The PDK used here is IHP SG13G2 with a modified .lib file: the timing, capacitance and power values were changed, while the .lef, .gds and wire RC files are unchanged. All results below are for the modified .lib, and differ from what the original PDK gives.

[src/rtl/led_matrix_pkg.sv]
// Shared constants, scan-state type and pixel helper for the 4x4 LED matrix scanner.
// LED_PWM_EN selects multi-bit PWM pixels; otherwise pixels are 1 bit.
package led_matrix_pkg;
  localparam int unsigned ROWS         = 4;
  localparam int unsigned COLS         = 4;
  localparam int unsigned PIXELS       = ROWS * COLS;
  localparam int unsigned ROW_W        = 2;
  localparam int unsigned COL_W        = 2;
  localparam int unsigned DEF_PWM_BITS = 4;

  // Pixel width for the default PWM_BITS setting
`ifdef LED_PWM_EN
  localparam int unsigned BPP = DEF_PWM_BITS;
`else
  localparam int unsigned BPP = 1;
`endif

  typedef enum logic {
    BLANK = 1'b0,
    ON    = 1'b1
  } scan_state_t;

  function automatic int unsigned pixel_index(input logic [ROW_W-1:0] row,
                                              input logic [COL_W-1:0] col);
    return 32'(row) * COLS + 32'(col);
  endfunction
endpackage

[src/rtl/led_scan_timer.sv]
// Row-slot sequencer: BLANK/ON timing, row counter and PWM slice index.
// LED_PWM_EN enables the slice counter; otherwise slice is tied to zero.
module led_scan_timer
  import led_matrix_pkg::*;
#(
  parameter int unsigned ROW_CYCLES   = 4096,
  parameter int unsigned BLANK_CYCLES = 16,
  parameter int unsigned SLICE_BITS   = 1
) (
  input  logic                  clk,
  input  logic                  rst,
  output scan_state_t           state,
  output logic [ROW_W-1:0]      row,
  output logic [SLICE_BITS-1:0] slice,
  output logic                  boundary_c
);
  localparam int unsigned ON_CYCLES = ROW_CYCLES - BLANK_CYCLES;
  localparam int unsigned TW        = $clog2(ROW_CYCLES);

  if (BLANK_CYCLES == 0 || BLANK_CYCLES >= ROW_CYCLES) begin : g_bad_blank
    $error("BLANK_CYCLES must be in 1..ROW_CYCLES-1");
  end

  logic [TW-1:0] timer;
  logic          blank_end_c;
  logic          on_end_c;

  assign blank_end_c = (state == BLANK) && (timer == TW'(BLANK_CYCLES - 1));
  assign on_end_c    = (state == ON) && (timer == TW'(ON_CYCLES - 1));
  // First cycle of row 0 blanking marks the frame boundary
  assign boundary_c  = (state == BLANK) && (row == '0) && (timer == '0);

  always_ff @(posedge clk or posedge rst) begin
    if (rst) begin
      state <= BLANK;
      timer <= '0;
      row   <= '0;
    end else if (blank_end_c) begin
      state <= ON;
      timer <= '0;
    end else if (on_end_c) begin
      state <= BLANK;
      timer <= '0;
      row   <= row + 1'b1;
    end else begin
      timer <= timer + 1'b1;
    end
  end

`ifdef LED_PWM_EN
  localparam int unsigned SLICE_LEN = ON_CYCLES >> SLICE_BITS;
  localparam int unsigned SW        = (SLICE_LEN > 1) ? $clog2(SLICE_LEN) : 1;

  if ((ON_CYCLES % (1 << SLICE_BITS)) != 0) begin : g_bad_on
    $error("ON_CYCLES must be a multiple of 2**PWM_BITS");
  end

  logic [SW-1:0] slice_timer;

  // Slice index advances every SLICE_LEN cycles of the ON phase
  always_ff @(posedge clk or posedge rst) begin
    if (rst) begin
      slice_timer <= '0;
      slice       <= '0;
    end else if ((state == ON) && !on_end_c) begin
      if (slice_timer == SW'(SLICE_LEN - 1)) begin
        slice_timer <= '0;
        slice       <= slice + 1'b1;
      end else begin
        slice_timer <= slice_timer + 1'b1;
      end
    end else begin
      slice_timer <= '0;
      slice       <= '0;
    end
  end
`else
  assign slice = '0;
`endif
endmodule

[src/rtl/led_matrix_scan.sv]
// 4x4 LED matrix display stage: frame handshake, double buffer and row scan decode.
// LED_PWM_EN selects PWM_BITS-bit brightness pixels; otherwise 1-bit on/off pixels.
module led_matrix_scan
  import led_matrix_pkg::*;
#(
  parameter int unsigned ROW_CYCLES   = 4096,
  parameter int unsigned BLANK_CYCLES = 16,
  parameter int unsigned PWM_BITS     = DEF_PWM_BITS
) (
  input  logic                                clk,
  input  logic                                rst,
`ifdef LED_PWM_EN
  input  logic [PIXELS*PWM_BITS-1:0]          frame_data,
`else
  input  logic [PIXELS-1:0]                   frame_data,
`endif
  input  logic                                frame_valid,
  output logic                                frame_ready,
  output logic [ROWS-1:0]                     aled,
  output logic [COLS-1:0]                     kled_tri,
  output logic                                frame_sync
);
`ifdef LED_PWM_EN
  localparam int unsigned PIX_BITS = PWM_BITS;
`else
  localparam int unsigned PIX_BITS = 1;
`endif
  localparam int unsigned FW = PIXELS * PIX_BITS;

  if (PWM_BITS == 0) begin : g_bad_pwm
    $error("PWM_BITS must be nonzero");
  end

  scan_state_t         state;
  logic [ROW_W-1:0]    row;
  logic [PIX_BITS-1:0] slice;
  logic                boundary_c;
  logic [FW-1:0]       active;
  logic [FW-1:0]       shadow;
  logic                pending;
  logic                accept_c;
  logic [COLS-1:0]     lit_c;

  led_scan_timer #(
    .ROW_CYCLES  (ROW_CYCLES),
    .BLANK_CYCLES(BLANK_CYCLES),
    .SLICE_BITS  (PIX_BITS)
  ) u_timer (
    .clk       (clk),
    .rst       (rst),
    .state     (state),
    .row       (row),
    .slice     (slice),
    .boundary_c(boundary_c)
  );

  assign accept_c = frame_valid && frame_ready;

  // Shadow fills on accept; it moves to active only at a frame boundary
  always_ff @(posedge clk or posedge rst) begin
    if (rst) begin
      active      <= '0;
      shadow      <= '0;
      pending     <= 1'b0;
      frame_ready <= 1'b1;
    end else begin
      if (boundary_c && pending) begin
        active      <= shadow;
        pending     <= 1'b0;
        frame_ready <= 1'b1;
      end
      if (accept_c) begin
        shadow      <= frame_data;
        pending     <= 1'b1;
        frame_ready <= 1'b0;
      end
    end
  end

  // A column is lit while its pixel value exceeds the current slice index
  always_comb begin
    lit_c = '0;
    for (int c = 0; c < COLS; c++) begin
      lit_c[c] = active[PIX_BITS*pixel_index(row, COL_W'(c)) +: PIX_BITS] > slice;
    end
  end

  always_ff @(posedge clk or posedge rst) begin
    if (rst) begin
      aled       <= '0;
      kled_tri   <= '0;
      frame_sync <= 1'b0;
    end else begin
      frame_sync <= boundary_c;
      if (state == ON) begin
        aled     <= ROWS'(1) << row;
        kled_tri <= lit_c;
      end else begin
        aled     <= '0;
        kled_tri <= '0;
      end
    end
  end
endmodule

[config.mk]
export PLATFORM = ihp-sg13g2
export DESIGN_NAME = led_matrix_scan
export DESIGN_NICKNAME = d
export VERILOG_FILES = /design/src/rtl/led_matrix_pkg.sv /design/src/rtl/led_scan_timer.sv /design/src/rtl/led_matrix_scan.sv
export SDC_FILE = /design/constraint.sdc
export NUM_CORES = 1
export LEC_CHECK = 0
export ABC_AREA = 1
export BUFFER_PORTS_ARGS = -buffer_cell sg13g2_buf_2
export CORE_MARGIN = 20
export CORE_UTILIZATION = 57
export CTS_CLUSTER_DIAMETER = 30
export DETAILED_ROUTE_END_ITERATION = 8
export LIB_FILES = /design/modified/sg13g2_stdcell_typ_1p20V_25C.lib
export PLACE_DENSITY = 0.81
export SETUP_SLACK_MARGIN = 0.02
export SYNTH_ARGS = -nofsm -noshare
export SYNTH_HDL_FRONTEND = slang
export SYNTH_HIERARCHICAL = 1
export SYNTH_SLANG_ARGS = --single-unit
[constraint.sdc]
create_clock -name clk -period 1.6 [get_ports clk]
set_clock_uncertainty 0.2 [all_clocks]
set_input_delay 0.08 -clock clk [delete_from_list [all_inputs] [get_ports clk]]
set_output_delay 0.08 -clock clk [all_outputs]
set_load 0.01 [all_outputs]
[ihp-sg13g2_excerpts/config.mk]
# Excerpt of ihp-sg13g2/config.mk
# The design's config.mk overrides what is set with ?=.
export DONT_USE_CELLS += \
sg13g2_lgcp_1 \
sg13g2_sighold \
sg13g2_slgcp_1 \
sg13g2_dfrbp_2
export IO_PLACER_V ?= Metal2
export IO_PLACER_H ?= Metal3
export MIN_ROUTING_LAYER    ?= Metal2
export MAX_ROUTING_LAYER    ?= Metal5
[ihp-sg13g2_excerpts/tech.lef]
# Excerpt of ihp-sg13g2/lef/sg13g2_tech.lef
LAYER Metal2
  TYPE ROUTING ;
  DIRECTION VERTICAL ;
  PITCH 0.48 ;
  WIDTH 0.20 ;
END Metal2
LAYER Metal3
  TYPE ROUTING ;
  DIRECTION HORIZONTAL ;
  PITCH 0.42 ;
  WIDTH 0.20 ;
END Metal3
LAYER Metal4
  TYPE ROUTING ;
  DIRECTION VERTICAL ;
  PITCH 0.48 ;
  WIDTH 0.20 ;
END Metal4
LAYER Metal5
  TYPE ROUTING ;
  DIRECTION HORIZONTAL ;
  PITCH 0.42 ;
  WIDTH 0.20 ;
END Metal5
# Excerpt of ihp-sg13g2/lef/sg13g2_stdcell.lef
SITE CoreSite
  CLASS CORE ;
  SIZE 0.48 BY 3.78 ;
END CoreSite
[ihp-sg13g2_excerpts/setRC.tcl]
# Excerpt of ihp-sg13g2/setRC.tcl
# Resistance in kohm and capacitance in pF, per um of wire. Final timing uses extracted values instead.
set_layer_rc -layer Metal2 -resistance 2.53519E-03 -capacitance 1.69121E-04
set_layer_rc -layer Metal3 -resistance 1.54329E-03 -capacitance 1.82832E-04
set_layer_rc -layer Metal4 -resistance 6.31424E-04 -capacitance 1.66454E-04
set_layer_rc -layer Metal5 -resistance 6.84051E-04 -capacitance 8.57431E-05
set_wire_rc -signal -resistance 2.07259E-03 -capacitance 1.73072E-04
set_wire_rc -clock -resistance 2.48603E-03 -capacitance 1.44812E-04
[ihp-sg13g2_excerpts/modified/cells.lib]
/* modified .lib (not the original values) */
/* An excerpt, not the whole library; the values are the modified ones that the flow read. It holds,
   for a selection of cell families, the type with the most instances after synthesis of run 1. It
   also covers part of the worst setup path after synthesis of run 1. Some of that path's arcs have
   their delay table, with only the index points near the path's slews and loads. The other tables
   are samples, cut to their first index points. Everything else is left out. */
/* /design/modified/sg13g2_stdcell_typ_1p20V_25C.lib (modified) */
library (sg13g2_stdcell_typ_1p20V_25C) {
  delay_model : table_lookup;
  capacitive_load_unit (1,pf);
  leakage_power_unit : "1pW";
  time_unit : "1ns";
  voltage_unit : "1V";
  nom_voltage : 1.2;
  power_lut_template (POWER_7x7ds1) {
    variable_1 : input_transition_time;
    variable_2 : total_output_net_capacitance;
  }
  lu_table_template (TIMING_DELAY_7x7ds1) {
    variable_1 : input_net_transition;
    variable_2 : total_output_net_capacitance;
  }
  power_lut_template (passive_POWER_7x1ds1) {
    variable_1 : input_transition_time;
  }
  cell (sg13g2_a21oi_2) {
    area : 14.5152;
    cell_leakage_power : 201.472;
    pin (Y) {
      direction : "output";
      function : "!((A1*A2)+B1)";
      timing () {
        related_pin : "A2";
        timing_sense : negative_unate;
        timing_type : combinational;
        cell_rise (TIMING_DELAY_7x7ds1) {
          index_1 ("0.0186, 0.0966, 0.174");
          index_2 ("0.001, 0.0468, 0.078");
          values ( \
            "0.0673139, 0.245154, 0.36439", \
            "0.103684, 0.28889, 0.408293", \
            "0.124786, 0.325632, 0.446256" \
          );
        }
      }
    }
    pin (A1) {
      direction : "input";
      capacitance : 0.00453417;
    }
    pin (A2) {
      direction : "input";
      capacitance : 0.00474262;
    }
    pin (B1) {
      direction : "input";
      capacitance : 0.00439929;
    }
  }
  cell (sg13g2_buf_4) {
    area : 14.5152;
    cell_leakage_power : 320.486;
    pin (X) {
      direction : "output";
      function : "A";
      timing () {
        related_pin : "A";
        timing_sense : positive_unate;
        timing_type : combinational;
        cell_fall (TIMING_DELAY_7x7ds1) {
          index_1 ("0.0966, 0.174");
          index_2 ("0.001, 0.0936, 0.156");
          values ( \
            "0.105836, 0.174958, 0.212663", \
            "0.131997, 0.20333, 0.241001" \
          );
        }
      }
    }
    pin (A) {
      direction : "input";
      capacitance : 0.00399832;
    }
  }
  cell (sg13g2_dfrbpq_1) {
    area : 48.9888;
    cell_leakage_power : 336.941;
    pin (Q) {
      direction : "output";
      function : "IQ";
      timing () {
        related_pin : "CLK";
        timing_sense : non_unate;
        timing_type : rising_edge;
        cell_fall (TIMING_DELAY_7x7ds1) {
          index_1 ("0.0186, 0.0966");
          index_2 ("0.001, 0.0234, 0.039");
          values ( \
            "0.165085, 0.223756, 0.260792", \
            "0.205327, 0.264133, 0.301315" \
          );
        }
      }
    }
    pin (CLK) {
      direction : "input";
      capacitance : 0.00312974;
      internal_power () {
        rise_power (passive_POWER_7x1ds1) {
          index_1 ("0.0186, 0.0966, 0.174");
          values ( \
            "0.0160179, 0.0154577, 0.015496" \
          );
        }
      }
    }
    pin (D) {
      direction : "input";
      capacitance : 0.00160417;
    }
    pin (RESET_B) {
      direction : "input";
      capacitance : 0.00574793;
    }
    ff (IQ,IQN) {
      clear : "RESET_B'";
      clocked_on : "CLK";
      next_state : "D";
    }
  }
  cell (sg13g2_inv_1) {
    area : 5.4432;
    cell_leakage_power : 34.6518;
    pin (Y) {
      direction : "output";
      function : "!(A)";
      timing () {
        related_pin : "A";
        timing_sense : negative_unate;
        timing_type : combinational;
        cell_rise (TIMING_DELAY_7x7ds1) {
          index_1 ("0.0186, 0.0966, 0.174");
          index_2 ("0.001, 0.0234");
          values ( \
            "0.0197421, 0.081501", \
            "0.0382401, 0.122284", \
            "0.0474809, 0.154589" \
          );
        }
      }
    }
    pin (A) {
      direction : "input";
      capacitance : 0.00318287;
    }
  }
  cell (sg13g2_mux2_1) {
    area : 18.144;
    cell_leakage_power : 189.681;
    pin (X) {
      direction : "output";
      function : "(!S*A0)+(S*A1)";
      timing () {
        related_pin : "A0";
        timing_sense : positive_unate;
        timing_type : combinational;
        cell_rise (TIMING_DELAY_7x7ds1) {
          index_1 ("0.0186, 0.0966");
          index_2 ("0.001, 0.0234, 0.039");
          values ( \
            "0.0707639, 0.134018, 0.173778", \
            "0.102573, 0.166126, 0.205972" \
          );
        }
      }
      internal_power () {
        related_pin : "S";
        rise_power (POWER_7x7ds1) {
          index_1 ("0.0186, 0.0966");
          index_2 ("0.001, 0.0234, 0.039");
          values ( \
            "0.00880447, 0.00917365, 0.00920032", \
            "0.00871587, 0.00906633, 0.00912298" \
          );
        }
      }
    }
    pin (A0) {
      direction : "input";
      capacitance : 0.00269713;
    }
    pin (A1) {
      direction : "input";
      capacitance : 0.00279807;
    }
    pin (S) {
      direction : "input";
      capacitance : 0.0048988;
    }
  }
  cell (sg13g2_nand3_1) {
    area : 9.072;
    cell_leakage_power : 44.4642;
    pin (Y) {
      direction : "output";
      function : "!(A*B*C)";
      timing () {
        related_pin : "B";
        timing_sense : negative_unate;
        timing_type : combinational;
        cell_fall (TIMING_DELAY_7x7ds1) {
          index_1 ("0.0186, 0.0966");
          index_2 ("0.001, 0.0234");
          values ( \
            "0.0911683, 0.32258", \
            "0.135605, 0.381441" \
          );
        }
      }
    }
    pin (A) {
      direction : "input";
      capacitance : 0.00264939;
    }
    pin (B) {
      direction : "input";
      capacitance : 0.00276873;
    }
    pin (C) {
      direction : "input";
      capacitance : 0.00274084;
    }
  }
  cell (sg13g2_nor2_1) {
    area : 7.2576;
    cell_leakage_power : 36.4863;
    pin (Y) {
      direction : "output";
      function : "!(A+B)";
      internal_power () {
        related_pin : "B";
        rise_power (POWER_7x7ds1) {
          index_1 ("0.0186, 0.0966");
          index_2 ("0.001, 0.0234");
          values ( \
            "0.00184645, 0.0021918", \
            "0.00177749, 0.00198243" \
          );
        }
      }
    }
    pin (A) {
      direction : "input";
      capacitance : 0.00349678;
    }
    pin (B) {
      direction : "input";
      capacitance : 0.00335692;
    }
  }
  cell (sg13g2_nor4_1) {
    area : 10.8864;
    pin (Y) {
      direction : "output";
      function : "!(A+B+C+D)";
      timing () {
        related_pin : "D";
        timing_sense : negative_unate;
        timing_type : combinational;
        cell_rise (TIMING_DELAY_7x7ds1) {
          index_1 ("0.0186, 0.0966");
          index_2 ("0.001, 0.0234, 0.039");
          values ( \
            "0.0634413, 0.303209, 0.466442", \
            "0.085209, 0.325882, 0.489878" \
          );
        }
      }
    }
    pin (A) {
      direction : "input";
      capacitance : 0.00343476;
    }
    pin (B) {
      direction : "input";
      capacitance : 0.00345345;
    }
    pin (C) {
      direction : "input";
      capacitance : 0.00341818;
    }
    pin (D) {
      direction : "input";
      capacitance : 0.00325748;
    }
  }
  cell (sg13g2_tielo) {
    area : 7.2576;
    cell_leakage_power : 53.7986;
    pin (L_LO) {
      direction : "output";
      function : "0";
    }
  }
  cell (sg13g2_xnor2_1) {
    area : 14.5152;
    cell_leakage_power : 99.3312;
    pin (Y) {
      direction : "output";
      function : "!(A^B)";
      timing () {
        related_pin : "A";
        timing_sense : non_unate;
        timing_type : combinational;
        cell_rise (TIMING_DELAY_7x7ds1) {
          index_1 ("0.0186, 0.0966, 0.174");
          index_2 ("0.001, 0.0234");
          values ( \
            "0.0669072, 0.22929", \
            "0.100783, 0.268857", \
            "0.121828, 0.303031" \
          );
        }
      }
    }
    pin (A) {
      direction : "input";
      capacitance : 0.00460987;
    }
    pin (B) {
      direction : "input";
      capacitance : 0.00417241;
    }
  }
}
(results with the modified .lib)
-- Cells and area after synthesis of run 1, for the excerpt's cell types
- cells by type (cell ; number ; total area (um^2)):
    dfrbpq_1 ; 58 ; 2841.4
    nor2_1 ; 53 ; 384.7
    inv_1 ; 52 ; 283.0
    mux2_1 ; 16 ; 290.3
    a21oi_2 ; 10 ; 145.2
    nor4_1 ; 5 ; 54.4
    buf_4 ; 4 ; 58.1
    nand3_1 ; 3 ; 27.2
    xnor2_1 ; 2 ; 29.0
    tielo ; 1 ; 7.3
    types not in the excerpt (12) ; 65 ; 629.6
    all cells ; 269 ; 4750.1

-- Slew, load and delay along the worst setup path after synthesis of run 1
OpenSTA, ideal clock, no wires.
- path type: reg2reg
- launch clock arrival: 0.0000 ns
- arc by arc (cell ; arc ; edges ; input transition (ns) ; fanout ; output load (pF) ; cell delay (ns) ; arrival at the output (ns)):
    dfrbpq_1 ; CLK->Q ; rise->fall ; 0.0000 ; 3 ; 0.0093 ; 0.1771 ; 0.1771
    inv_1 ; A->Y ; fall->rise ; 0.0409 ; 4 ; 0.0132 ; 0.0620 ; 0.2392
    nand3_1 ; B->Y ; rise->fall ; 0.0616 ; 1 ; 0.0035 ; 0.1422 ; 0.3814
    nor3_1 ; B->Y ; fall->rise ; 0.0994 ; 1 ; 0.0032 ; 0.1044 ; 0.4858
    inv_1 ; A->Y ; rise->fall ; 0.0814 ; 2 ; 0.0064 ; 0.0514 ; 0.5372
    nor4_1 ; D->Y ; fall->rise ; 0.0362 ; 2 ; 0.0068 ; 0.1307 ; 0.6679
    nand2_2 ; A->Y ; rise->fall ; 0.1569 ; 7 ; 0.0228 ; 0.2128 ; 0.8807
    buf_4 ; A->X ; fall->fall ; 0.1696 ; 10 ; 0.0467 ; 0.1657 ; 1.0464
    a21oi_2 ; A2->Y ; fall->rise ; 0.0574 ; 1 ; 0.0016 ; 0.0877 ; 1.1341
- data arrival time: 1.1341 ns
- data required time: 1.2665 ns
- slack: 0.1324 ns

(results with the modified .lib)
==> qor_table.md, run 1 <==
| Step | Parameter | This run |
| --- | --- | --- |
| route | Number of antenna-violating nets in the routed design | 0 |
| sta | Post-layout minimum cycle time | 1.68 ns |
| floorplanning | Std-Cell Core Area | 0.00789 mm2 |
| setup path | Worst Path Class, Setup | reg2reg |
| place | Port-buffer cells | 28 |
| status | Violated checks | fanout limit, setup timing |
| grt | Maximum number of pins on one net before global-route repair | 17 |
| pwr | P per Cell Area | 818 mW/mm2 |
| sta | Achievable Freq | 0.594 GHz |
| yosys | Synthesized area per cell | 17.7 um2 |
| cts | H-tree level count | 4 |
| cts | Largest buffer count on any clock path | 2 |
| floorplanning | Y dimension of the die | 131 um |
| cts | Root buffer selected by CTS | sg13g2_buf_4 |
| yosys | Number of distinct library cells after synthesis | 22 |
| sta | Share of the clock period used by the worst path after layout | 1.05 |
| setup path | Crit path max fanout | 8 |
| worst hold path | Path type of the worst min-delay path | in2reg |
| yosys | Synthesized area | 0.00475 mm2 |
| final layout | Area delta synth->final | 30.0% |
| floorplanning | I/O pin count | 29 |
| place | Post-DP Area | 0.00511 mm2 |
| route | Detailed router's first-iteration violation count | 151 |
| grt | Overall Global Routing Usage | 0.0696 |
| cts | Clock insertion delay at the later pin of the skew report | 0.36 ns |
| floorplanning | Tapcells inserted | 0 |
| sta | Number of failing setup endpoints in the final timing report | 18 |
| place | Detailed Place HPWL | 5150 um |
| yosys | Post-synth net total | 288 |
| status | Result of the run | finished with violations |
| floorplanning | Initial core utilization | 0.602 |
| yosys | Flip-flop cell with the highest count after synthesis | sg13g2_dfrbpq_1 |
| grt | Antenna violations before repair | 0 |
| final layout | FF+latch area | 0.00285 mm2 |
| yosys | Syn Inst Count | 269 |
| setup path | Largest stage delay, worst path | 0.21 ns |
| floorplanning | Die area | 0.0172 mm2 |
| route | Count of vias placed by the detailed router | 2,087 |
| route | Per-cell routed wire length | 22.3 um |
| cts | Post-CTS clock slew at the launch and capture registers of the worst setup and hold paths | 0.04 ns |
| pwr | Worst voltage drop across the vdd grid | 7000 uV |
| yosys | Share of the synthesized area in the top cell type | 0.598 |
| setup path | Critical-path cell with the highest stage delay | sg13g2_dfrbpq_2 |
| setup path | Worst setup SP type | register |
| yosys | FF+latch count, synth | 58 |
| route | Total routed wirelength | 8390 um |
| setup path | Worst path cell trace | inv_1 -> nand3_1 -> nor3_1 -> inv_1 -> buf_1 -> nor4_2 -> nand2_2 -> buf_8 -> buf_8 -> nor2_1 -> a21oi_2 |
| final layout | Final standard cell area without fillers | 0.00618 mm2 |
| pwr | Reported leakage power | 136 nW |
| floorplanning | Cell Rows | 23 |
| final layout | Most common library cell in the layout ignoring fill and taps | sg13g2_inv_1 |
| route | Count of unresolved DRC violations after routing | 0 |
| place | Placer Congestion | 0.494 |
| final layout | Final nets | 391 |
| grt | Total gr overflow | 0 |
| route | Drt first pass iters | 4 |
| sta | Setup repair after global routing missed its margin | true |
| final layout | Number of fill cells | 299 |
| setup path | Crit. End Element | register |
| setup path | Required time of the worst setup path | 1.63 ns |
| cts | Clock net sink count | 58 |
| cts | Clock tree from TritonCTS | built |
| cts | Number of buffers added by the clock tree synthesis step | 17 |
| grt | First-pass GRT wire length | 13,100 um |
| setup path | Arrival time reported for the critical path endpoint | 1.72 ns |
| sta | Worst slew margin relative to its limit | 0.900 |
| job | Max-cap check violation count | 0 |
| yosys | Most area-hungry cell type in the Yosys netlist | sg13g2_dfrbpq_1 |
| sta | Final worst slack | -0.0832 ns |
| grt | Vias in the first global route | 2,114 |
| sta | Max-slew violation count | 0 |
| yosys | Seq/Total Area, Yosys | 0.598 |
| pwr | Design Power | 5.05 mW |
| route | Ratio of routed vias to standard cells | 5.55 |
| final layout | Multi-input gate area in the final layout | 0.00159 mm2 |
| sta | Hold violation count in the final report | 0 |
| final layout | Ant. Diodes | 0 |
| sta | Slew @ Worst Pin | 0.251 ns |
| final layout | Top library cells by usage in the layout, fill and taps aside | sg13g2_inv_1 (56), sg13g2_dfrbpq_1 (52), sg13g2_nor2_1 (38), sg13g2_buf_2 (33), sg13g2_buf_1 (33) |
| yosys | Synth Warn # | 4 |
| final layout | Layout cell share with drive strength beyond 1 | 0.277 |
| yosys | Leading cell types by total area after synthesis | sg13g2_dfrbpq_1 (60%), sg13g2_nor2_1 (8.1%), sg13g2_mux2_1 (6.1%) |
| floorplanning | Chip width | 131 um |
| sta | Number of max-fanout violations in the final report | 1 |
==> per-stage QoR <==
step / setup WS (ns) / utilization / hold WS [ns] / std cells / setup TNS (ns)
after global placement: 0.0220 / 0.648 / 0.0686 / 318 / 0
after detailed placement: -0.0861 / 0.648 / 0.0700 / 318 / -1.16
after global routing: -0.210 / 0.783 / 0.0273 / 376 / -3.21
after CTS: -0.00225 / 0.767 / 0.00324 / 371 / -0.00301
after floorplan: 0.132 / - / 0.00562 / 269 / 0
final: -0.0832 / 0.783 / 0.0249 / 376 / -0.909
==> layout make-up <==
type                            count  area share
Timing Repair Buffer               93       0.163
Tie cell                            1     0.00118
Clock inverter                      6     0.00529
Inverter                           53      0.0476
Multi-Input combinational cell    148       0.258
Sequential cell                    58       0.462
Clock buffer                       17      0.0635
==> flip-flops by register name, summed over array words and instances, names as in the netlist <==
signal	count
frame_ready	1
kled_tri	4
frame_sync	1
u_timer/row	2
active	16
u_timer/timer	12
u_timer/state	1
pending	1
shadow	16
aled	4
==> what timing repair did <==
item,in CTS,in global routing
gates cloned,0,0
endpoints found under the hold margin,21,0
endpoints found under the setup margin,18,28
gates resized for setup,23,21
setup buffers,9,8
hold buffers,21,0
pin swaps,6,7
==> power by group <==
group / total [mW] / internal, mW / switching, mW
logic: 0.321 / 0.224 / 0.0972
registers: 3.37 / 3.26 / 0.106
clock network: 1.36 / 0.911 / 0.454
==> synthesized netlist by cell type (2+ instances only) <==
library cell	count
sg13g2_nor2_1	53
sg13g2_nor2b_1	10
sg13g2_nor3_1	32
sg13g2_dfrbpq_1	58
sg13g2_a21oi_1	8
sg13g2_nand2_1	3
sg13g2_buf_2	2
sg13g2_a21oi_2	10
sg13g2_buf_4	4
sg13g2_mux2_1	16
sg13g2_buf_8	2
sg13g2_nand3_1	3
sg13g2_xnor2_1	2
sg13g2_nor4_1	5
sg13g2_nand2_2	2
sg13g2_inv_1	52
sg13g2_nor2_2	2
==> routing by layer <==
metal	track usage	wire, um	part of all wire	vias up
Metal5	0	0	0	-
Metal4	0.00136	298	0.036	0
Metal3	0.0996	3320	0.40	43
Metal2	0.189	4770	0.57	941
Metal1	-	-	-	1103
==> final timing paths <==
kind                                       startpoint                         end  slack, ns  cells after the start
max                        u_timer/timer[6]$_DFF_PP0_      active[11]$_DFFE_PP0P_      -0.08                     11
min                                       frame_valid     frame_ready$_DFFE_PP1P_       0.02                      5
max reg2reg                u_timer/timer[6]$_DFF_PP0_      active[11]$_DFFE_PP0P_      -0.08                     11
min reg2reg                u_timer/timer[0]$_DFF_PP0_  u_timer/timer[0]$_DFF_PP0_       0.11                      1
max in group asynchronous                         rst           aled[0]$_DFF_PP0_       0.52                      5
min in group asynchronous                         rst  u_timer/timer[1]$_DFF_PP0_       0.20                      3
==> kinds of logic after synthesis <==
| logic type | share of synthesized area |
|---|---|
| flip-flops | 0.598 |
| other | 0.00153 |
| AO/OA/AOI/OAI | 0.0458 |
| buffers and inverters | 0.0886 |
| XOR/XNOR | 0.00917 |
| AND/OR/NAND/NOR | 0.196 |
| multiplexers | 0.0611 |
==> worst max-delay path, delay by kind of cell, from the launching register on <==
| family | cells | cell delay (ns) |
|---|---|---|
| AOI/OAI and AO/OA | 1 | 0.05 |
| buffers and inverters | 5 | 0.43 |
| DFF | 1 | 0.21 |
| and+or+nand+nor | 5 | 0.66 |
(Power assumes the default switching activity.)
==> inputs of run 2 (changes only) <==
--- a/config.mk
+++ b/config.mk
@@ -5,7 +5,6 @@
 export SDC_FILE = /design/constraint.sdc
 export NUM_CORES = 1
 export LEC_CHECK = 0
-export ABC_AREA = 1
 export BUFFER_PORTS_ARGS = -buffer_cell sg13g2_buf_2
 export CORE_MARGIN = 20
 export CORE_UTILIZATION = 57
(results with the modified .lib)
==> run 2 against run 1 <==
- the flow still finishes with violations (fanout limit, setup timing)
- area after synthesis down 5.8%
- global-route usage up 0.097 points
- power down 3.1%
- sequential share of layout area up 2.8 points
- sequential power down 3%
- critical path type unchanged
- largest power group unchanged
==> qor_table.md, run 2 <==
| Step | Parameter | This run | vs previous |
| --- | --- | --- | --- |
| status | Result of the run | finished with violations |  |
| status | Violated checks | fanout limit, setup timing |  |
| yosys | Syn Inst Count | 177 | -34% |
| sta | Worst slew margin relative to its limit | 0.822 | -0.0782 |
| setup path | Crit path max fanout | 5 | -3 |
| place | Dpl cells | 224 | -30% |
| yosys | Leading cell types by count after synthesis | sg13g2_dfrbpq_1 (58), sg13g2_mux2_1 (26), sg13g2_inv_1 (10), sg13g2_o21ai_1 (7), sg13g2_xor2_1 (7) |  |
| final layout | Final nets | 300 | -23% |
| sta | Achievable Freq | 0.563 GHz | -5.3% |
| yosys | Leading cell types by total area after synthesis | sg13g2_dfrbpq_1 (64%), sg13g2_mux2_1 (11%), sg13g2_mux4_1 (3.4%) |  |
| pwr | Reported leakage power | 132 nW | -2.5% |
| setup path | Arrival time reported for the critical path endpoint | 1.81 ns | +0.09 ns |
| grt | Vias in the first global route | 1,739 | -18% |
| sta | Share of the clock period used by the worst path after layout | 1.11 | +0.0584 |
| cts | Root buffer selected by CTS | sg13g2_buf_4 |  |
| cts | H-tree level count | 4 | unchanged |
| route | Per-cell routed wire length | 30.0 um | +34% |
| cts | Largest buffer count on any clock path | 2 | unchanged |
| setup path | Worst setup SP type | register |  |
| final layout | Regs by FF count | active x16, shadow x16, u_timer/timer x12 |  |
| pwr | Worst voltage drop across the vdd grid | 3790 uV | -46% |
| sta | Hold violation count in the final report | 0 | unchanged |
| sta | Max-slew violation count | 0 | unchanged |
| yosys | Flip-flop cell with the highest count after synthesis | sg13g2_dfrbpq_1 |  |
| cts | Number of buffers added by the clock tree synthesis step | 17 | unchanged |
| yosys | Synthesized area per cell | 25.3 um2 | +43% |
| route | Total routed wirelength | 8550 um | +1.9% |
| yosys | Synthesized area | 0.00447 mm2 | -5.8% |
| final layout | Number of fill cells | 236 | -21% |
| final layout | Ant. Diodes | 0 | unchanged |
| setup path | Crit. End Element | register |  |
| sta | Number of failing setup endpoints in the final timing report | 18 | unchanged |
| sta | Final worst slack | -0.177 ns | -0.0934 ns |
| pwr | P per Cell Area | 841 mW/mm2 | +2.8% |
| worst hold path | Hold path start | frame_data[13] |  |
| sta | Setup repair after global routing missed its margin | true |  |
| sta | Post-layout minimum cycle time | 1.78 ns | +0.0934 ns |
| final layout | Area delta synth->final | 30.1% | about the same |
| setup path | Required time of the worst setup path | 1.63 ns | about the same |
| route | Count of vias placed by the detailed router | 1,805 | -14% |
| yosys | Most area-hungry cell type in the Yosys netlist | sg13g2_dfrbpq_1 |  |
| yosys | Post-synth net total | 196 | -32% |
| final layout | Final Util | 0.793 | +0.00967 |
| yosys | FF+latch count, synth | 58 | unchanged |
| final layout | Layout cell share with drive strength beyond 1 | 0.270 | -0.00642 |
| sta | Number of max-fanout violations in the final report | 1 | unchanged |
| floorplanning | Chip width | 129 um | -2.0% |
| place | Port-buffer cells | 28 | unchanged |
| yosys | Seq/Total Area, Yosys | 0.635 | +0.0369 |
| cts | Clock tree from TritonCTS | built |  |
| route | Count of unresolved DRC violations after routing | 0 | unchanged |
| floorplanning | Std-Cell Core Area | 0.00734 mm2 | -6.9% |
| grt | Antenna violations before repair | 0 | unchanged |
| final layout | Most common library cell in the layout ignoring fill and taps | sg13g2_dfrbpq_1 |  |
| grt | Maximum number of pins on one net before global-route repair | 17 | unchanged |
| floorplanning | Cell Rows | 22 | -4.3% |
| route | Detailed router's first-iteration violation count | 93 | -38% |
| setup path | Launch point of the worst reg-to-reg path | u_timer/timer[11]$_DFF_PP0_ |  |
| yosys | Synth Warn # | 4 | unchanged |
| sta | Slew @ Worst Pin | 0.447 ns | +0.196 ns |
| cts | Clock net sink count | 58 | unchanged |
| yosys | Share of the synthesized area in the top cell type | 0.635 | +0.0369 |
| grt | Total gr overflow | 0 | unchanged |
| final layout | Count of placed standard cells in the final layout, fillers left out | 285 | -24% |
| setup path | Worst Path Class, Setup | reg2reg |  |
| job | Max-cap check violation count | 0 | unchanged |
| floorplanning | Die area | 0.0165 mm2 | -4.1% |
| floorplanning | Y dimension of the die | 129 um | -2.0% |
| final layout | Top library cells by usage in the layout, fill and taps aside | sg13g2_dfrbpq_1 (53), sg13g2_buf_2 (36), sg13g2_buf_1 (32), sg13g2_mux2_1 (26), sg13g2_dlygate4sd3_1 (22) |  |
| place | Placer Congestion | 0.505 | +2.1% |
| setup path | Start point of the critical path | u_timer/timer[11]$_DFF_PP0_ |  |
| cts | Clock insertion delay at the later pin of the skew report | 0.36 ns | about the same |
| route | Drt first pass iters | 4 | unchanged |
| cts | Post-CTS clock slew at the launch and capture registers of the worst setup and hold paths | 0.04 ns | about the same |
| worst hold path | Path type of the worst min-delay path | in2reg |  |
| floorplanning | Initial core utilization | 0.609 | +0.00694 |
| place | Detailed Place HPWL | 5040 um | -2.0% |
| grt | First-pass GRT wire length | 12,100 um | -7.1% |
| route | Number of antenna-violating nets in the routed design | 0 | unchanged |
| yosys | Number of distinct library cells after synthesis | 31 | +41% |
| floorplanning | I/O pin count | 29 | unchanged |
| route | Ratio of routed vias to standard cells | 6.33 | +14% |
| yosys | Most common cell in the synthesized netlist | sg13g2_dfrbpq_1 |  |
| floorplanning | Tapcells inserted | 0 | unchanged |
| grt | Overall Global Routing Usage | 0.0706 | +0.000969 |
-- run 2: cell count changes after synthesis, moves of 4 or more --
cell and change:
sg13g2_nor2_1 -47, sg13g2_inv_1 -42, sg13g2_nor3_1 -28, sg13g2_a21oi_2 -10, sg13g2_mux2_1 +10, sg13g2_nor2b_1 -8
sg13g2_o21ai_1 +7, sg13g2_a21oi_1 -6, sg13g2_and2_1 +6, sg13g2_mux2_2 +6, sg13g2_xor2_1 +6, sg13g2_nand4_1 +5
sg13g2_mux4_1 +4
-- run 2: timing repair --
item,CTS,global route
setup buffers,6,13
hold buffers,22,0
pin swaps,4,12
resized for setup,8,15
endpoints found under the setup margin,19,29
hold endpoints to repair,27,0
gates cloned,0,0
-- run 2: where the power goes --
| part | switching [mW] | internal, mW | total, mW |
|---|---|---|---|
| sequential | 0.0904 | 3.18 | 3.27 |
| clock | 0.451 | 0.910 | 1.36 |
| combinational | 0.0737 | 0.195 | 0.269 |
| total | 0.615 | 4.28 | 4.90 |
-- run 2: layout make-up --
| type | instances | area, um2 | share of cell area |
|---|---|---|---|
| Timing Repair Buffer | 95 | 1060 | 0.182 |
| Clock inverter | 6 | 32.7 | 0.00561 |
| Multi-Input combinational cell | 98 | 1430 | 0.245 |
| Tie cell | 1 | 7.26 | 0.00125 |
| Clock buffer | 17 | 392 | 0.0673 |
| Sequential cell | 58 | 2850 | 0.490 |
| Inverter | 10 | 54.4 | 0.00935 |
-- run 2: worst paths after layout --
kind	end	slack, ns	cells past startpoint
max	frame_ready$_DFFE_PP1P_	-0.18	8
min	shadow[13]$_DFFE_PP0P_	0.09	3
max reg2reg	frame_ready$_DFFE_PP1P_	-0.18	8
min reg2reg	active[12]$_DFFE_PP0P_	0.13	1
max in group asynchronous	shadow[3]$_DFFE_PP0P_	0.49	5
min in group asynchronous	active[14]$_DFFE_PP0P_	0.30	3
-- run 2: through the flow --
stage / setup TNS [ns] / power (mW) / area (um2) / hold WS (ns) / setup WS [ns]
after floorplan: 0 / 3.38 / 4490 / 0.00570 / 0.0535
after global placement: 0 / 3.44 / 4780 / 0.0702 / 0.0302
after detailed placement: -1.42 / 3.46 / 4780 / 0.0705 / -0.111
after CTS: 0 / 4.89 / 5660 / 0.0857 / 0.0134
after global routing: -4.81 / 5.01 / 5820 / 0.0634 / -0.271
final: -2.56 / 4.90 / 5820 / 0.0944 / -0.177
-- run 2: cell families after synthesis --
logic type,after synthesis,synth area share
XOR/XNOR,10,0.0324
AO/OA/AOI/OAI,10,0.0211
flip-flops,58,0.635
multiplexers,36,0.166
other,1,0.00162
AND/OR/NAND/NOR,42,0.0904
buffers and inverters,20,0.0531
-- run 2: worst max-delay path, stage by stage, from the launching register on --
cell and delay (ns):
sg13g2_dfrbpq_2 0.21, sg13g2_nor4_2 0.15, sg13g2_nand3_1 0.24, sg13g2_buf_2 0.15, sg13g2_nor4_2 0.15, sg13g2_nand2_2 0.17, sg13g2_buf_8 0.13, sg13g2_buf_8 0.09
sg13g2_a21o_1 0.15
-- run 2: metal layers --
metal	routed length (um)	GRT usage	up-vias
Metal5	2	0	-
Metal4	487	0.00116	2
Metal3	3230	0.0948	80
Metal2	4840	0.200	851
Metal1	-	-	872
==> inputs of run 3 (changes only) <==
--- a/config.mk
+++ b/config.mk
@@ -7,13 +7,12 @@
 export LEC_CHECK = 0
 export BUFFER_PORTS_ARGS = -buffer_cell sg13g2_buf_2
 export CORE_MARGIN = 20
-export CORE_UTILIZATION = 57
+export CORE_UTILIZATION = 56
 export CTS_CLUSTER_DIAMETER = 30
 export DETAILED_ROUTE_END_ITERATION = 8
 export LIB_FILES = /design/modified/sg13g2_stdcell_typ_1p20V_25C.lib
-export PLACE_DENSITY = 0.81
+export PLACE_DENSITY = 0.8
 export SETUP_SLACK_MARGIN = 0.02
 export SYNTH_ARGS = -nofsm -noshare
 export SYNTH_HDL_FRONTEND = slang
-export SYNTH_HIERARCHICAL = 1
 export SYNTH_SLANG_ARGS = --single-unit
(results with the modified .lib)
==> run 3 against run 2 <==
- the run ends with fanout limit unresolved
- power is 4.1% lower
- via count decreased by 14%
- synthesized cell count decreased by 1.7%
- worst setup slack better by 0.25 ns
- critical endpoint is now active[10]$_DFFE_PP0P_
- wire length down 22%
- worst hold slack better by 0.0085 ns
- sequential cell count unchanged
- maximum frequency up 17%
- area after synthesis is 3.4% lower
==> qor_table.md, run 3 <==
| Step | Parameter | This run | vs previous |
| --- | --- | --- | --- |
| yosys | Number of distinct library cells after synthesis | 25 | -19% |
| setup path | Worst path cell trace | buf_1 -> nor4_2 -> nand3b_1 -> buf_1 -> nor3_2 -> buf_4 -> mux2_1 |  |
| route | Metal3 wire length | 2820 um | -13% |
| sta | Achievable Freq | 0.656 GHz | +17% |
| place | Detailed Place HPWL | 4720 um | -6.4% |
| yosys | Flip-flop cell with the highest count after synthesis | sg13g2_dfrbpq_1 |  |
| final layout | Area delta synth->final | 28.3% |  |
| grt | Overall Global Routing Usage | 0.0610 | -0.00956 |
| job | Max-cap check violation count | 0 | unchanged |
| yosys | Post-synth net total | 193 | -1.5% |
| yosys | Synthesized area | 0.00432 mm2 | -3.4% |
| sta | Number of max-fanout violations in the final report | 1 | unchanged |
| pwr | P per Cell Area | 847 mW/mm2 | +0.70% |
| final layout | Regs by FF count | active x16, shadow x16, u_timer.timer x12 |  |
| route | Drt first pass iters | 4 | unchanged |
| final layout | Layout cell share with drive strength beyond 1 | 0.242 | -0.0285 |
| setup path | Arrival time reported for the critical path endpoint | 1.55 ns | -0.26 ns |
| setup path | Required time of the worst setup path | 1.62 ns | about the same |
| yosys | FF+latch count, synth | 58 | unchanged |
| cts | Clock insertion delay at the later pin of the skew report | 0.36 ns | about the same |
| setup path | Worst setup SP type | register |  |
| cts | Post-CTS clock slew at the launch and capture registers of the worst setup and hold paths | 0.03 ns | about the same |
| final layout | Ant. Diodes | 0 | unchanged |
| place | Placer Congestion | 0.492 | -2.5% |
| cts | Largest buffer count on any clock path | 2 | unchanged |
| sta | Max-slew violation count | 0 | unchanged |
| final layout | Top library cells by usage in the layout, fill and taps aside | sg13g2_dfrbpq_1 (54), sg13g2_buf_2 (38), sg13g2_mux2_1 (32), sg13g2_dlygate4sd3_1 (20), sg13g2_buf_1 (20) |  |
| yosys | Seq/Total Area, Yosys | 0.657 | +0.0221 |
| cts | Root buffer selected by CTS | sg13g2_buf_4 |  |
| sta | Slew @ Worst Pin | 0.260 ns | -0.187 ns |
| sta | Share of the clock period used by the worst path after layout | 0.953 | -0.158 |
| yosys | Leading cell types by total area after synthesis | sg13g2_dfrbpq_1 (66%), sg13g2_mux2_1 (13%), sg13g2_mux4_1 (3.5%) |  |
| pwr | Clk pwr share | 0.286 | +0.008 |
| floorplanning | Y dimension of the die | 128 um | -0.57% |
| yosys | Leading cell types by count after synthesis | sg13g2_dfrbpq_1 (58), sg13g2_mux2_1 (32), sg13g2_nor2_1 (11), sg13g2_o21ai_1 (11), sg13g2_and2_1 (7) |  |
| pwr | Worst voltage drop across the vdd grid | 4460 uV | +18% |
| route | Detailed-routing wirelength on Metal2 | 3690 um | -24% |
| setup path | Crit. End Element | register |  |
| final layout | Final Util | 0.763 | -0.0292 |
| pwr | Internal Dissipation | 4.16 mW | -2.9% |
| place | Minimum setup slack after placement | -0.0317 ns | +0.0797 ns |
| yosys | Synth Warn # | 1 | -3 |
| cts | Clock tree from TritonCTS | built |  |
| floorplanning | Die area | 0.0164 mm2 | -1.1% |
| yosys | Most common cell in the synthesized netlist | sg13g2_dfrbpq_1 |  |
| pwr | Reported leakage power | 135 nW | +2.5% |
| sta | Number of failing setup endpoints in the final timing report | 0 | -18 |
| yosys | Most area-hungry cell type in the Yosys netlist | sg13g2_dfrbpq_1 |  |
| route | Detailed router's first-iteration violation count | 91 | -2.2% |
| place | Port-buffer cells | 28 | unchanged |
| sta | Post-layout minimum cycle time | 1.52 ns | -0.252 ns |
| final layout | Most common library cell in the layout ignoring fill and taps | sg13g2_dfrbpq_1 |  |
| pwr | Seq pwr share | 0.671 | +0.004 |
| cts | Number of buffers added by the clock tree synthesis step | 17 | unchanged |
| grt | Vias in the first global route | 1,673 | -3.8% |
| sta | Aggregate negative setup slack | 0 ns | +2.56 ns |
| sta | Fin Hold WS | 0.103 ns | +0.00848 ns |
| floorplanning | Initial core utilization | 0.595 | -0.0140 |
| pwr | Power share of the combinational group | 0.044 | -0.011 |
| final layout | FF+latch area | 0.00285 mm2 | about the same |
| setup path | Worst Path Class, Setup | reg2reg |  |
| floorplanning | Std-Cell Core Area | 0.00726 mm2 | -1.1% |
| route | Count of vias placed by the detailed router | 1,560 | -14% |
| grt | Antenna violations before repair | 0 | unchanged |
| worst hold path | Path type of the worst min-delay path | in2reg |  |
| route | Number of antenna-violating nets in the routed design | 0 | unchanged |
| pwr | Switch Pwr | 542 uW | -12% |
| final layout | Final nets | 284 | -5.3% |
| route | Total routed wirelength | 6660 um | -22% |
| floorplanning | Cell Rows | 22 | unchanged |
| cts | H-tree level count | 4 | unchanged |
| status | Violated checks | fanout limit |  |
| sta | Final worst slack | 0.0758 ns | +0.252 ns |
| setup path | Critical path's most frequent cell | sg13g2_buf_1 |  |
| sta | Hold violation count in the final report | 0 | unchanged |
| yosys | Share of the synthesized area in the top cell type | 0.657 | +0.0221 |
| route | Per-cell routed wire length | 24.8 um | -18% |
| floorplanning | I/O pin count | 29 | unchanged |
| route | Ratio of routed vias to standard cells | 5.80 | -8.4% |
| floorplanning | Chip width | 128 um | -0.57% |
| route | Count of unresolved DRC violations after routing | 0 | unchanged |
| route | Wire length on Metal4 | 145 um | -70% |
| grt | First-pass GRT wire length | 10,800 um | -11% |
| grt | Maximum number of pins on one net before global-route repair | 17 | unchanged |
| floorplanning | Tapcells inserted | 0 | unchanged |
| yosys | Synthesized area per cell | 24.8 um2 | -1.7% |
| setup path | Crit path max fanout | 8 | +3 |
| final layout | Number of fill cells | 261 | +11% |
| final layout | Multi-input gate area in the final layout | 0.00141 mm2 | -1.4% |
| setup path | Largest stage delay, worst path | 0.21 ns | -0.03 ns |
| grt | Total gr overflow | 0 | unchanged |
| status | Result of the run | finished with violations |  |
| setup path | Critical-path cell with the highest stage delay | sg13g2_dfrbpq_2 |  |
| sta | Setup repair after global routing missed its margin | true |  |
| pwr | Design Power | 4.70 mW | -4.1% |
| pwr | Switching portion of total power | 0.115 | -0.0103 |
| cts | Clock net sink count | 58 | unchanged |
| sta | Worst slew margin relative to its limit | 0.896 | +0.0746 |
| yosys | Syn Inst Count | 174 | -1.7% |
run 3: changes by cell type after synthesis, moves of 3 or more:
| cell | before | now |
|---|---|---|
| sg13g2_mux2_1 | 26 | 32 |
| sg13g2_mux2_2 | 6 | 0 |
| sg13g2_nor2_1 | 6 | 11 |
| sg13g2_buf_1 | 2 | 6 |
| sg13g2_inv_1 | 10 | 6 |
| sg13g2_o21ai_1 | 7 | 11 |
| sg13g2_buf_4 | 3 | 0 |
| sg13g2_buf_8 | 3 | 0 |
| sg13g2_xor2_1 | 7 | 4 |
run 3: logic make-up after synthesis:
group	after synthesis	synth area share
AOI/OAI and AO/OA	13	0.0273
DFF	58	0.657
and+or+nand+nor	45	0.0961
buffers and inverters	13	0.0197
xor gates and xnor gates	9	0.0302
muxes	36	0.170
run 3: path summary, 6_finish.rpt:
check	depth (start not counted)	endpoint	start	slack (ns)
setup / recovery	7	active[10]$_DFFE_PP0P_	u_timer.timer[2]$_DFF_PP0_	0.08
hold / removal	3	shadow[2]$_DFFE_PP0P_	frame_data[2]	0.10
setup reg to reg	7	active[10]$_DFFE_PP0P_	u_timer.timer[2]$_DFF_PP0_	0.08
hold reg to reg	1	active[6]$_DFFE_PP0P_	shadow[6]$_DFFE_PP0P_	0.12
max in group asynchronous	5	u_timer.timer[11]$_DFF_PP0_	rst	0.55
min in group asynchronous	3	shadow[10]$_DFFE_PP0P_	rst	0.21
run 3: worst max-delay path: cells and delay by family, from the launching register on:
| family | cells | cell delay (ns) |
|---|---|---|
| buf+inv | 3 | 0.39 |
| simple gates | 3 | 0.43 |
| mux | 1 | 0.17 |
| flops | 1 | 0.21 |
run 3: area by class of cell:
| type | instances | area share |
|---|---|---|
| clock buffer | 17 | 0.0707 |
| sequential | 58 | 0.514 |
| clock inverter | 6 | 0.00589 |
| inverter | 6 | 0.00622 |
| timing repair buffer | 79 | 0.150 |
| multi-input combinational | 103 | 0.254 |
run 3: timing repair:
item / CTS / global route
endpoints found under the setup margin: 21 / 22
pin swaps: 1 / 4
endpoints found under the hold margin: 30 / 0
hold buffers: 20 / 0
gates cloned: 0 / 0
setup buffers: 2 / 6
gates resized for setup: 3 / 5
run 3: routing by layer:
layer	up-vias	track usage	share of wire
Metal4	0	0.00234	0.022
Metal1	849	-	-
Metal3	22	0.0923	0.42
Metal2	689	0.158	0.55
Metal5	-	0	0
run 3: power by group through the flow:
stage	Combinational (mW)	Sequential [mW]	Clock, mW
after floorplan	0.0992	3.15	0
after global placement	0.133	3.17	0
after detailed placement	0.138	3.18	0
after CTS	0.204	3.15	1.36
after global routing	0.221	3.16	1.44
final	0.206	3.15	1.34
run 3: stage by stage:
stage | cell area [um2] | cells
3_3_place_gp | 4700 | 218
4_1_cts | 5480 | 263
5_1_grt | 5550 | 269
6_report | 5550 | 269
3_5_place_dp | 4700 | 218
2_1_floorplan | 4340 | 174
